--- src/rtl/seq_scan_ctrl.sv ---
// seq_scan_ctrl: loads a word, shifts it MSB-first into a Moore
// "0001" recognizer, and collects match count and first position.
module seq_scan_ctrl #(
  parameter int unsigned WIDTH = 16,
  localparam int unsigned CW = $clog2(WIDTH + 1),
  localparam int unsigned PW = $clog2(WIDTH)
) (
  input  logic             clock,
  input  logic             reset,
  input  logic             start,
  input  logic             abort,
  input  logic [WIDTH-1:0] data_in,
  output logic             busy,
  output logic             done,
  output logic [CW-1:0]    match_count,
  output logic             found,
  output logic [PW-1:0]    first_pos,
  output logic             det_reset,
  output logic             det_seq_in,
  input  logic             det_match
);

  typedef enum logic [2:0] {
    S_IDLE,
    S_CLEAR,
    S_SHIFT,
    S_DRAIN,
    S_DONE
  } state_t;

  localparam logic [PW-1:0] LAST = PW'(WIDTH - 1);

  state_t           state;
  logic [WIDTH-1:0] sr;
  logic [PW-1:0]    idx;

  // Scan FSM; every output is a register updated for the next state.
  always_ff @(posedge clock) begin
    if (reset) begin
      state       <= S_IDLE;
      sr          <= '0;
      idx         <= '0;
      busy        <= 1'b0;
      done        <= 1'b0;
      match_count <= '0;
      found       <= 1'b0;
      first_pos   <= '0;
      det_reset   <= 1'b1;
      det_seq_in  <= 1'b0;
    end else if (abort) begin
      state      <= S_IDLE;
      busy       <= 1'b0;
      done       <= 1'b0;
      det_reset  <= 1'b1;
      det_seq_in <= 1'b0;
      if (busy) begin
        match_count <= '0;
        found       <= 1'b0;
        first_pos   <= '0;
      end
    end else begin
      done <= 1'b0;
      unique case (state)
        S_IDLE, S_DONE: begin
          det_reset  <= 1'b1;
          det_seq_in <= 1'b0;
          if (start) begin
            state       <= S_CLEAR;
            sr          <= data_in;
            busy        <= 1'b1;
            match_count <= '0;
            found       <= 1'b0;
            first_pos   <= '0;
          end else begin
            state <= S_IDLE;
            busy  <= 1'b0;
          end
        end
        S_CLEAR: begin
          state      <= S_SHIFT;
          idx        <= '0;
          det_reset  <= 1'b0;
          det_seq_in <= sr[WIDTH-1];
          sr         <= {sr[WIDTH-2:0], 1'b0};
        end
        S_SHIFT: begin
          if (det_match && idx != '0) begin
            match_count <= match_count + CW'(1);
            if (!found) begin
              found     <= 1'b1;
              first_pos <= idx - PW'(1);
            end
          end
          if (idx == LAST) begin
            state      <= S_DRAIN;
            det_seq_in <= 1'b0;
          end else begin
            idx        <= idx + PW'(1);
            det_seq_in <= sr[WIDTH-1];
            sr         <= {sr[WIDTH-2:0], 1'b0};
          end
        end
        S_DRAIN: begin
          if (det_match) begin
            match_count <= match_count + CW'(1);
            if (!found) begin
              found     <= 1'b1;
              first_pos <= LAST;
            end
          end
          state      <= S_DONE;
          busy       <= 1'b0;
          done       <= 1'b1;
          det_reset  <= 1'b1;
          det_seq_in <= 1'b0;
        end
        default: begin
          state     <= S_IDLE;
          busy      <= 1'b0;
          det_reset <= 1'b1;
        end
      endcase
    end
  end

endmodule

--- config.mk ---
export PLATFORM = asap7
export DESIGN_NAME = seq_scan_ctrl
export DESIGN_NICKNAME = d
export VERILOG_FILES = /design/src/rtl/seq_scan_ctrl.sv
export SDC_FILE = /design/constraint.sdc
export NUM_CORES = 1
export LEC_CHECK = 0
export BUFFER_PORTS_ARGS = -buffer_cell BUFx2_ASAP7_75t_R
export CORE_MARGIN = 2
export CORE_UTILIZATION = 50
export CORNER = BC
export CTS_BUF_LIST = BUFx16f_ASAP7_75t_R
export DETAILED_ROUTE_END_ITERATION = 6
export PLACE_DENSITY = 0.85
export SETUP_SLACK_MARGIN = 20.0
export SLEW_MARGIN = 20
export SYNTH_ARGS = -nofsm -noshare
export SYNTH_HDL_FRONTEND = slang
export SYNTH_SLANG_ARGS = --single-unit
--- constraint.sdc ---
# times in ps, capacitances in fF
create_clock -name clock -period 180 [get_ports clock]
set_input_delay 27 -clock clock [delete_from_list [all_inputs] [get_ports clock]]
set_output_delay 27 -clock clock [all_outputs]
set_load 1 [all_outputs]
=== Word-level counts from Yosys, hierarchy flattened ===
Index checks and enable logic that the tools add are counted.

* Register bits: 37
* Output and inout port bits: 14

* $add $sub $neg: 3
* Equality and inequality tests: 14
* Mux-type cells: 34
* Bitwise gates (word level): 1
* Reductions and logical operators: 15

{| class="wikitable"
|+ Operators with widths
! operator !! number
|-
| $pmux 16 s3 || 1
|-
| $mux 16 || 2
|-
| $mux 4 || 8
|-
| $mux 5 || 5
|-
| $ne 3x3->1 const B || 5
|-
| $pmux 5 s3 || 1
|-
| $pmux 3 s4 || 1
|-
| $pmux 4 s3 || 1
|-
| $mux 1 || 9
|-
| $pmux 4 s2 || 1
|-
| $reduce_bool 4->1 || 2
|-
| $reduce_and 7->1 || 1
|-
| $eq 3x2->1 const B || 2
|-
| $ne 2x2->1 const B || 3
|-
| $pmux 1 s3 || 2
|-
| $reduce_bool 3->1 || 2
|-
| $reduce_or 2->1 || 3
|-
| $add 5x1->5 const B || 1
|-
| $reduce_and 5->1 || 1
|-
| $add 4x1->4 const B || 1
|-
| $eq 4x4->1 const B || 1
|-
| $pmux 1 s2 || 2
|-
| $reduce_and 4->1 || 1
|-
| $sub 4x1->4 const B || 1
|-
| other kinds (10) || 10
|}

=== Depth between registers and ports, before layout ===
Gate-level depths: netlist of run 1.

* Depth in word-level cells: 5
* Depth in mapped cells: 7
* Mapped depth without buffers: 5

=== Worst setup path after synthesis of run 1 ===
Ideal clock, no wire load.

* Path type: reg2reg
* From: register idx[2]
* To: register sr[13]
* Setup time: 13.8 ps
* Arrival: 179.1 ps
* Data required time: 166.2 ps
* Slack: -12.9 ps
* Cell stages (with the launch flop): 8
* Buffers on the path: 2
* Clock period less this slack: 192.9 ps
* Cell sequence: DFFHQNx1 > BUFx6f > OR4x2 > AND4x2 > OA21x2 > BUFx6f > OA211x2 > AOI211x1

* Longest elaborated chain between the ends: 3

{| class="wikitable"
|+ Ends and longest elaborated chain
! what !! RTL line !! text
|-
| start: declaration || 35 || <nowiki>logic [PW-1:0] idx;</nowiki>
|-
| start signal: assignment || 98 || <nowiki>idx <= idx + PW'(1);</nowiki>
|-
| $eq 4x4->1 || 94 || <nowiki>if (idx == LAST) begin</nowiki>
|-
| $ne 2x2->1 (no source line) || -- ||
|-
| $reduce_and 4->1 (no source line) || -- ||
|-
| end signal: assignment || 69 || <nowiki>sr <= data_in;</nowiki>
|-
| end signal: assignment || 84 || <nowiki>sr <= {sr[WIDTH-2:0], 1'b0};</nowiki>
|-
| end signal: assignment || 100 || <nowiki>sr <= {sr[WIDTH-2:0], 1'b0};</nowiki>
|-
| end: declaration || 34 || <nowiki>logic [WIDTH-1:0] sr;</nowiki>
|}

Every way passes these cells.
A chain may end at the register's enable or synchronous reset.

=== Worst setup path after layout of run 1 ===
* From: register state[1]
* To: register sr[10]

* Longest elaborated chain between the ends: 4
* Elaborated cells on any way between the ends: 10
* Classes of those cells: 5 x eq/ne; 1 x mux; 4 x reduce/logical

{| class="wikitable"
|+ Ends and longest elaborated chain
! what !! RTL line !! text
|-
| start: declaration || 33 || <nowiki>state_t state;</nowiki>
|-
| start signal: assignment || 40 || <nowiki>state <= S_IDLE;</nowiki>
|-
| start signal: assignment || 51 || <nowiki>state <= S_IDLE;</nowiki>
|-
| start signal: assignment || 68 || <nowiki>state <= S_CLEAR;</nowiki>
|-
| $eq 3x3->1 / $logic_not 3->1 (equally long branches) || 63 || <nowiki>unique case (state)</nowiki>
|-
| $reduce_or 2->1 || 63 ||
|-
| $ne 2x2->1 (no source line) / $reduce_bool 3->1 (equally long branches) || -- ||
|-
| $reduce_and 4->1 (no source line) || -- ||
|}

Several ways; a longest one is shown, not always the timed one.

==> results.md, run 1 <==
* Worst Hold Slack at 20.23 ps
* Synthesis Warnings at 1
* Port Buffers at 34
* Max Slew Vio Count at 0
* Die width at 11.74 microns
* Worst Clk Skew at 2.023 ps
* Final setup viols at 0
* Share of power burned in registers at 0.373
* Status: finished clean
* Crit. End Element: flop
* Classification of the worst setup path: flop to flop
* Slew Limit Headroom at 0.7971
* Register clock-pin slew on the reported worst setup and hold paths at 9 ps
* Final period util at 0.9982
* Internal Power at 703.4 uW
* GRT busiest layer: M3
* CTS max path bufs at 2
* Critical Path AT at 198 ps
* Largest family of logic cells by synthesized area: compound AO/OA/AOI/OAI gates
* Post-DP HPWL at 450 microns
* Compound-cell area share of the yosys netlist at 0.3025
* I/O pins at 35
* Layout filler cell count at 250
* Synthesized Nets at 247
* Site row count at 28
* Synthesized-area fraction occupied by and/or/nand/nor cells at 0.2276
* # H-tree levels at 2
* Final wirelength at 634 microns
* Most used DFF post-synth: DFFHQNx1
* DRT iter0 DRCs at 57
* Layout area overhead at 31.28%
* M2 layer usage reported by global route at 0.1179
* Avg Synthesized Cell Area at 0.1326 sq um
* Clock sinks at 37
* VDD IR max at 6615 uV
* Netlist cell types at 34
* Routability-driven placement congestion ratio at 0.5293
* DR DRC count at 0
* Number of routed nets with antenna violations at 0
* Max Fanout on Critical Path at 7
* Global-route wire length before repair at 1.026 mm
* Overall routing resource usage at 0.05716
* Vias in the first global route at 2155
* Pin slew with the least headroom to its limit at 64.92 ps
* M4 Track Usage GR at 0.02759
* GRT overflow at 0
* Placed cells at 329
* # hold bufs at CTS at 0
* Via-to-Cell Ratio at 6.518
* Starting density of the core at 0.5171
* Chip Height at 11.74 microns
* Pleak at 27.54 nW
* Final #Nets at 317
* CTS buffer count at 5
* Worst Path Required at 199 ps
* Startpoint types: flop
* Fin util at 0.6788
* Clk Tree Root Cell: BUFx16f
* Wire per inst at 1.796 microns
* Total power after layout at 918.1 uW
* Hold Crit Class: input port to flop
* Max-cap violations at 0
* Core footprint at 57.97 sq um
* FF+latch count, synth at 37
* M3 usage at 0.1185
* Post-synthesis xor/xnor area fraction at 0.01605
* DRT Pass-1 Iters at 4
* Pin count of the biggest net entering global routing at 25
* Fin. Hold Viols at 0
* Clock network fraction of design power at 0.496
* Die ar. at 137.9 sq um
* Total Neg Setup Slack at 0 ps
* CTS tree: done
* Share of cells above drive strength 1 at 0.4815
* Adder-cell share of the synthesized area at 0
* Ys async rst share at 0
* PwrDens at 23330 nW/um^2
* Worst skew pair latency at 31 ps
* ANT cells at 0
* Finished Layout Cells at 353
* Cell area after synthesis at 29.98 sq um
* Cells after synthesis at 226
* Vias at 2301
* RSZ-0062 raised after global routing: yes
* Achievable Freq at 5.565 GHz
* Sw Ratio at 0.2338
* Gate power share at 0.131
* Seq/Total Area, Yosys at 0.3599
* P_sw at 214.7 uW
* Min Tclk post-route at 179.7 ps
cells in the final DEF (no fill, tap or decap), types with 4 or more instances in the layout:
cell / count
OA211x2: 17
NOR2x1: 8
OAI21x1: 13
INVx1: 26
DFFHQNx1: 36
BUFx2: 35
BUFx6f: 8
BUFx3: 33
NAND2x1: 20
AND3x1: 9
AO21x1: 6
OR2x2: 7
OR3x1: 7
BUFx16f: 6
OA21x2: 13
OR4x1: 4
AOI211x1: 17
registers in the layout, summed over array words and instances (netlist names):
register and count:
sr 16, match_count 5, first_pos 4, idx 4, state 3, busy 1
det_reset 1, det_seq_in 1, done 1, found 1
critical path, stage by stage, from the launching register on:
cell and delay (ps):
DFFHQNx2 51, XOR2x2 29, NAND2x2 20, BUFx6f 20, NAND2x1 6, OA211x2 27, AOI211x1 11
synth_stat cells, types with 4 or more instances:
| cell | number | share of area |
|---|---|---|
| OR2x2 | 8 | 0.023 |
| DFFHQNx1 | 37 | 0.36 |
| BUFx2 | 7 | 0.017 |
| INVx1 | 27 | 0.039 |
| AO21x1 | 6 | 0.018 |
| AOI211x1 | 17 | 0.099 |
| OR3x1 | 7 | 0.020 |
| OAI21x1 | 13 | 0.051 |
| NOR2x1 | 8 | 0.023 |
| OA211x2 | 17 | 0.066 |
| OA21x2 | 11 | 0.037 |
| NAND2x1 | 22 | 0.064 |
| BUFx6f | 4 | 0.019 |
| AND3x1 | 10 | 0.029 |
| OR4x1 | 4 | 0.014 |
stage by stage:
stage / cell area (sq um) / setup WS (ps)
floorplan: 30.33 / -10.93
global placement: 35.46 / 0.3501
detailed placement: 35.46 / -1.536
CTS: 39.18 / 1.969
global route: 39.35 / -3.844
finish: 39.35 / 0.3195
layout make-up:
| cell class | count | area, sq um | area share |
|---|---|---|---|
| tap | 56 | 1.633 | 0.04150 |
| sequential | 37 | 10.80 | 0.2745 |
| timing repair buffer | 77 | 6.721 | 0.1708 |
| inverter | 27 | 1.196 | 0.03038 |
| multi-input combinational | 148 | 16.90 | 0.4294 |
| clock inverter | 2 | 0.1750 | 0.004446 |
| clock buffer | 6 | 1.925 | 0.04891 |
kinds of logic after synthesis:
group | count (synthesis)
flops | 37
compound gates | 70
xor+xnor | 3
simple gates | 73
buf+inv | 43
final timing paths:
check / start / to / slack (ps) / depth (start not counted)
setup / recovery: state[1] / sr[10] / 0.3 / 6
hold reg to reg: det_reset / det_reset / 35 / 1
setup reg to reg: state[1] / sr[10] / 0.3 / 6
hold / removal: data_in[0] / sr[0] / 20 / 3
routing by layer:
metal / up-vias / share of wire / wire (microns)
M5: 0 / 0.019 / 12
M6: 0 / 0 / 0
M7: - / 0 / 0
M1: 935 / - / -
M3: 136 / 0.52 / 329
M2: 1208 / 0.36 / 227
M4: 22 / 0.10 / 65
power groups by stage:
stage,logic [mW],clock network (mW),registers (mW)
after global placement,0.107,0,0.349
after CTS,0.119,0.458,0.343
after detailed placement,0.108,0,0.350
after global routing,0.125,0.470,0.343
after floorplan,0.0826,0,0.348
final,0.120,0.455,0.343
repair_timing:
item,CTS,global route
setup endpoints to repair,30,31
pin swaps,19,10
gates cloned,5,0
setup buffers,9,2
endpoints found under the hold margin,0,0
gates resized for setup,11,0
Power figures use the tool's default switching activity.
==> inputs of run 2 (changes only) <==
Settings changed: ABC_AREA set to 1, PLACE_DENSITY 0.85 to 0.84, REMOVE_ABC_BUFFERS set to 1.
==> results.md, run 2 <==
* Worst Setup SP: state[0]
* DR WL M3 at 308 microns
* Port Buffers at 34
* DRT M2 WL at 235 microns
* Synthesis Warnings at 1
* Clk Tree Root Cell: BUFx16f
* Die ar. at 146.1 sq um
* DRT iter0 DRCs at 51
* Cell taking the most area after synthesis: DFFHQNx1
* Most frequent cells in the layout: 62 x NOR2x1, 46 x INVx1, 35 x DFFHQNx1, 34 x BUFx2, 26 x OAI21x1
* Clock sinks at 37
* Routability-driven placement congestion ratio at 0.5465
* Final #Nets at 366
* Cells on worst reg2reg path at 9
* Startpoint types: flop
* Final setup viols at 0
* Final wirelength at 620 microns
* Pin count of the biggest net entering global routing at 17
* Via-to-Cell Ratio at 5.819
* Ys async rst share at 0
* Hold Crit Depth at 2
* Slowest-stage cell, CP: DFFHQNx1
* Pleak at 26.93 nW
* WP buf/inv at 3
* DP Area at 38.42 sq um
* CTS buffer count at 5
* ANT cells at 0
* Avg Synthesized Cell Area at 0.1164 sq um
* Site row count at 29
* DR DRC count at 0
* RR Startpoint: state[0]
* # H-tree levels at 2
* Overall routing resource usage at 0.05340
* Netlist cell types at 27
* Min Tclk post-route at 178.2 ps
* # hold bufs at CTS at 0
* VDD IR max at 8243 uV
* Share of cells above drive strength 1 at 0.3006
* Final period util at 0.9900
* Max-cap violations at 0
* Slew Limit Headroom at 0.8829
* RSZ-0062 raised after global routing: yes
* Classification of the worst setup path: flop to flop
* Hold Crit Class: input port to flop
* Wire per inst at 1.535 microns
* Cells after synthesis at 281
* Seq/Total Area, Yosys at 0.3298
* CTS max path bufs at 2
* PwrDens at 21020 nW/um^2
* Status: finished clean
* Top flop regs: sr: 16 flops, match_count: 5 flops
* Worst Clk Skew at 2.381 ps
* Fin util at 0.6610
* DRT Pass-1 Iters at 2
* Synth top area share at 0.3298
* Worst path depth at 9
* Wire length on M4 at 41 microns
* Global-route wire length before repair at 1.044 mm
* Chip Height at 12.09 microns
* Achievable Freq at 5.612 GHz
* Synth cell count leaders: 65 x NOR2x1, 45 x INVx1, 37 x DFFHQNx1
* Max FFs per register at 16
* Top reg by flops: sr
* Worst path cell trace: BUFx6f, NAND2x1, INVx1, AOI21x1, NAND2x1, NOR2x2, BUFx6f, OAI21x1, NOR2x1
* Vias in the first global route at 2305
* Delay-heaviest family, CP: simple AND/OR/NAND/NOR gates
* CTS tree: done
* GRT overflow at 0
* Dominant cells by area after synthesis: DFFHQNx1 33%, NOR2x1 17%, OAI21x1 9.3%, AOI21x1 6.4%, NAND2x1 6.1%
* Max Slew Vio Count at 0
* Starting density of the core at 0.5228
* CP max stage delay at 40 ps
* Worst skew pair latency at 32 ps
* Worst Path Required at 201 ps
* Post-DP HPWL at 478.5 microns
* Crit. End Element: flop
* Layout area overhead at 26.42%
* Critical Path AT at 200 ps
* Pin slew with the least headroom to its limit at 37.47 ps
* Register clock-pin slew on the reported worst setup and hold paths at 9 ps
* Cell area after synthesis at 32.72 sq um
* Most used DFF post-synth: DFFHQNx1
* Core footprint at 62.58 sq um
* Commonest non-fill, non-tap cell in the layout: NOR2x1
* I/O pins at 35
* Post-route cell area at 41.36 sq um
* Number of routed nets with antenna violations at 0
* Max Fanout on Critical Path at 11
* Most frequent cell after synthesis: NOR2x1
* Fin. Hold Viols at 0
* FF+latch count, synth at 37
* Die width at 12.09 microns
* HP Start: reset
* Vias at 2351
-- run 2: cell count changes in the layout (fill, tap and decap cells not counted), moves of 7 or more --
cell      delta
OR2x2        -7
OAI21x1     +13
AOI211x1    -17
BUFx3       -11
AOI21x1     +17
AO21x1      +13
NOR2x1      +54
OA211x2     -16
INVx1       +20
-- run 2: final cells by class --
class / instances / area (sq um)
clock inverter: 3 / 0.1604
sequential: 37 / 10.82
inverter: 50 / 2.391
multi-input combinational: 185 / 18.87
clock buffer: 5 / 1.604
timing repair buffer: 66 / 5.832
tap: 58 / 1.691
fill: 305 / 21.21
-- run 2: timing repair --
action / 4_1_cts / 5_1_grt
pin swaps: 0 / 9
setup buffers: 6 / 1
setup endpoints to repair: 30 / 31
gates resized for setup: 11 / 5
-- run 2: cells by family after synthesis --
kind of cell	Yosys count	share of synthesized area
buf+inv	59	0.1038
simple gates	108	0.3079
xor+xnor	3	0.01471
flops	37	0.3298
fa+ha+maj	1	0.004011
compound gates	73	0.2398
-- run 2: worst register-to-register path: cells and delay by family, from the launching register on --
kind / cells / stage delay [ps]
AND/OR/NAND/NOR: 4 / 51
buffers and inverters: 3 / 50
flip-flops: 1 / 40
AO/OA/AOI/OAI: 2 / 28
-- run 2: where the power goes --
group          leakage [nW]  total (mW)  internal (mW)  switching (mW)
registers              6.10       0.339          0.330         0.00947
clock network          1.71       0.392          0.257           0.135
logic                  19.1       0.138         0.0591          0.0793
total                  26.9       0.869          0.646           0.223
-- run 2: metrics by stage --
step / hold slack, ps / power [mW] / setup TNS, ps / setup WS, ps / std cells
final: 7.748 / 0.8694 / 0 / 1.795 / 404
after global placement: 35.27 / 0.4771 / 0 / 2.006 / 389
after detailed placement: 35.89 / 0.4785 / 0 / 0.1303 / 389
after floorplan: 21.73 / 0.4394 / -1224 / -63.77 / 272
after CTS: 8.368 / 0.8694 / 0 / 4.742 / 403
after global routing: 7.932 / 0.8893 / -68.15 / -4.902 / 404
-- run 2: routing by layer --
| layer | GRT usage | share of wire |
|---|---|---|
| M2 | 0.1118 | 0.38 |
| M3 | 0.1096 | 0.50 |
| M4 | 0.01396 | 0.066 |
| M5 | 0.02342 | 0.055 |
| M6 | 0 | 0 |
| M7 | 0 | 0 |
-- run 2: final timing paths --
| path | slack [ps] | end |
|---|---|---|
| max | 2 | sr[15] |
| min reg2reg | 36 | det_reset |
| min | 8 | sr[0] |
| max reg2reg | 2 | sr[15] |
==> inputs of run 3 (changes only) <==
Settings changed: PLACE_DENSITY 0.84 to 0.81.
Clock period 180 ps to 200 ps, I/O delays scaled along.
==> results.md, run 3 (synthesis results as in run 2) <==
* Status: finished clean
* Pin slew with the least headroom to its limit at 54.27 ps
* Final period util at 0.9341
* Slowest-stage cell, CP: DFFHQNx1
* Register clock-pin slew on the reported worst setup and hold paths at 8 ps
* Via-to-Cell Ratio at 5.923
* Worst path depth at 8
* Worst Setup SP: state[0]
* Top reg by flops: sr
* Worst path cell trace: INVx1, AND3x1, NOR2x1, BUFx6f, NOR2x1, AO21x1, NOR2x1, NOR2x1
* Crit path to: sr[12]
* Vias in the first global route at 2266
* ANT cells at 0
* R2R Setup Slk at 13 ps
* Clk Tree Root Cell: BUFx16f
* Total Neg Setup Slack at 0 ps
* Pin count of the biggest net entering global routing at 23
* Overall routing resource usage at 0.05421
* Final #Nets at 363
* Slew Limit Headroom at 0.8304
* DR WL M3 at 319 microns
* Max Fanout on Critical Path at 22
* Share of cells above drive strength 1 at 0.2945
* Pleak at 26.25 nW
* Cells on worst reg2reg path at 8
* Worst skew pair latency at 32 ps
* Max Slew Vio Count at 0
* Die ar. at 146.1 sq um
* Hold Crit Class: input port to flop
* Site row count at 29
* CP max stage delay at 41 ps
* Crit. End Element: flop
* Die width at 12.09 microns
* Global-route wire length before repair at 1.049 mm
* CTS tree: done
* Delay-heaviest family, CP: simple AND/OR/NAND/NOR gates
* I/O pins at 35
* Vias at 2375
* Min Tclk post-route at 186.8 ps
* RR Startpoint: state[0]
* Starting density of the core at 0.5228
* Commonest non-fill, non-tap cell in the layout: NOR2x1
* Most frequent cells in the layout: 64 x NOR2x1, 45 x INVx1, 35 x DFFHQNx1, 34 x BUFx2, 26 x OAI21x1
* Port Buffers at 34
* # H-tree levels at 2
* Startpoint types: flop
* DRT M2 WL at 241 microns
* Layout area overhead at 25.89%
* Total power after layout at 785.4 uW
* CTS buffer count at 5
* WP buf/inv at 2
* Classification of the worst setup path: flop to flop
* Number of routed nets with antenna violations at 0
* # hold bufs at CTS at 0
* Max FFs per register at 16
* Layout filler cell count at 314
* Critical Path AT at 209 ps
* Fin. Hold Viols at 0
* Post-DP HPWL at 442.3 microns
* DR DRC count at 0
* RSZ-0062 raised after global routing: yes
* Final setup viols at 0
* Core footprint at 62.58 sq um
* DRT iter0 DRCs at 28
* Wire per inst at 1.586 microns
* Worst Clk Skew at 2.080 ps
* Chip Height at 12.09 microns
* Wire length on M4 at 40 microns
* R2R Path End: sr[12]
* Routability-driven placement congestion ratio at 0.5249
* Max-cap violations at 0
* DRT Pass-1 Iters at 2
* PwrDens at 19070 nW/um^2
* Final wirelength at 636 microns
* Most used cell, CP: NOR2x1
* CTS max path bufs at 2
* VDD IR max at 5945 uV
* Top flop regs: sr: 16 flops, match_count: 5 flops
* Worst Path Required at 222 ps
* Achievable Freq at 5.353 GHz
* GRT overflow at 0
* Clock sinks at 37
## run 3: changes by cell type in the layout (fill, tap and decap cells not counted), moves of 2 or more
cell,previous run,this run
NAND2x1,23,21
BUFx6f,9,4
NOR2x1,62,64
NOR2x2,4,2
NAND2x2,0,2
AND3x2,2,0
## run 3: where the power goes
group,switching (mW),total (mW),internal (mW)
clock network,0.121,0.353,0.232
logic,0.0731,0.127,0.0539
registers,0.00833,0.305,0.297
total,0.202,0.785,0.583
## run 3: what timing repair did
item / CTS / global route
pin swaps: 8 / 11
setup buffers: 5 / 9
gates resized for setup: 13 / 3
setup endpoints to repair: 28 / 28
gates cloned: 2 / 0
## run 3: metrics by stage
stage | hold WS, ps | area (sq um) | cells | worst slack [ps] | utilization
after floorplan | 24.73 | 31.71 | 272 | -43.77 | -
after global placement | 36.52 | 37.14 | 377 | 12.77 | 0.5934
after detailed placement | 35.76 | 37.14 | 377 | 10.44 | 0.5934
after CTS | 10.27 | 40.15 | 392 | 19.95 | 0.6417
after global routing | 11.03 | 41.19 | 401 | 10.27 | 0.6582
final | 10.23 | 41.19 | 401 | 13.18 | 0.6582
## run 3: final cells by class
| class | count | area (sq um) | share of cell area |
|---|---|---|---|
| Clock buffer | 5 | 1.604 | 0.03894 |
| Clock inverter | 3 | 0.1750 | 0.004248 |
| Inverter | 50 | 2.406 | 0.05841 |
| Multi-Input combinational cell | 185 | 19.07 | 0.4630 |
| Sequential cell | 37 | 10.82 | 0.2627 |
| Tap cell | 58 | 1.691 | 0.04106 |
| Timing Repair Buffer | 62 | 5.336 | 0.1296 |
| Timing Repair inverter | 1 | 0.08748 | 0.002124 |
## run 3: worst min-delay path by stage
stage              endpoint  slack, ps  cells past startpoint  startpoint
5_1_grt               sr[0]         11                      2       reset
6_report              sr[0]         10                      2       reset
3_3_place_gp      det_reset         37                      1   det_reset
4_1_cts               sr[0]         10                      2       reset
2_1_floorplan  first_pos[0]         25                      1       reset
3_5_place_dp      det_reset         36                      1   det_reset
## run 3: routing by layer
layer | track usage | part of all wire | vias up
M5 | 0.02342 | 0.052 | 2
M6 | 0 | 0 | 0
M7 | 0 | 0 | -
M4 | 0.01208 | 0.063 | 31
M3 | 0.1125 | 0.50 | 99
M1 | - | - | 996
M2 | 0.1144 | 0.38 | 1247
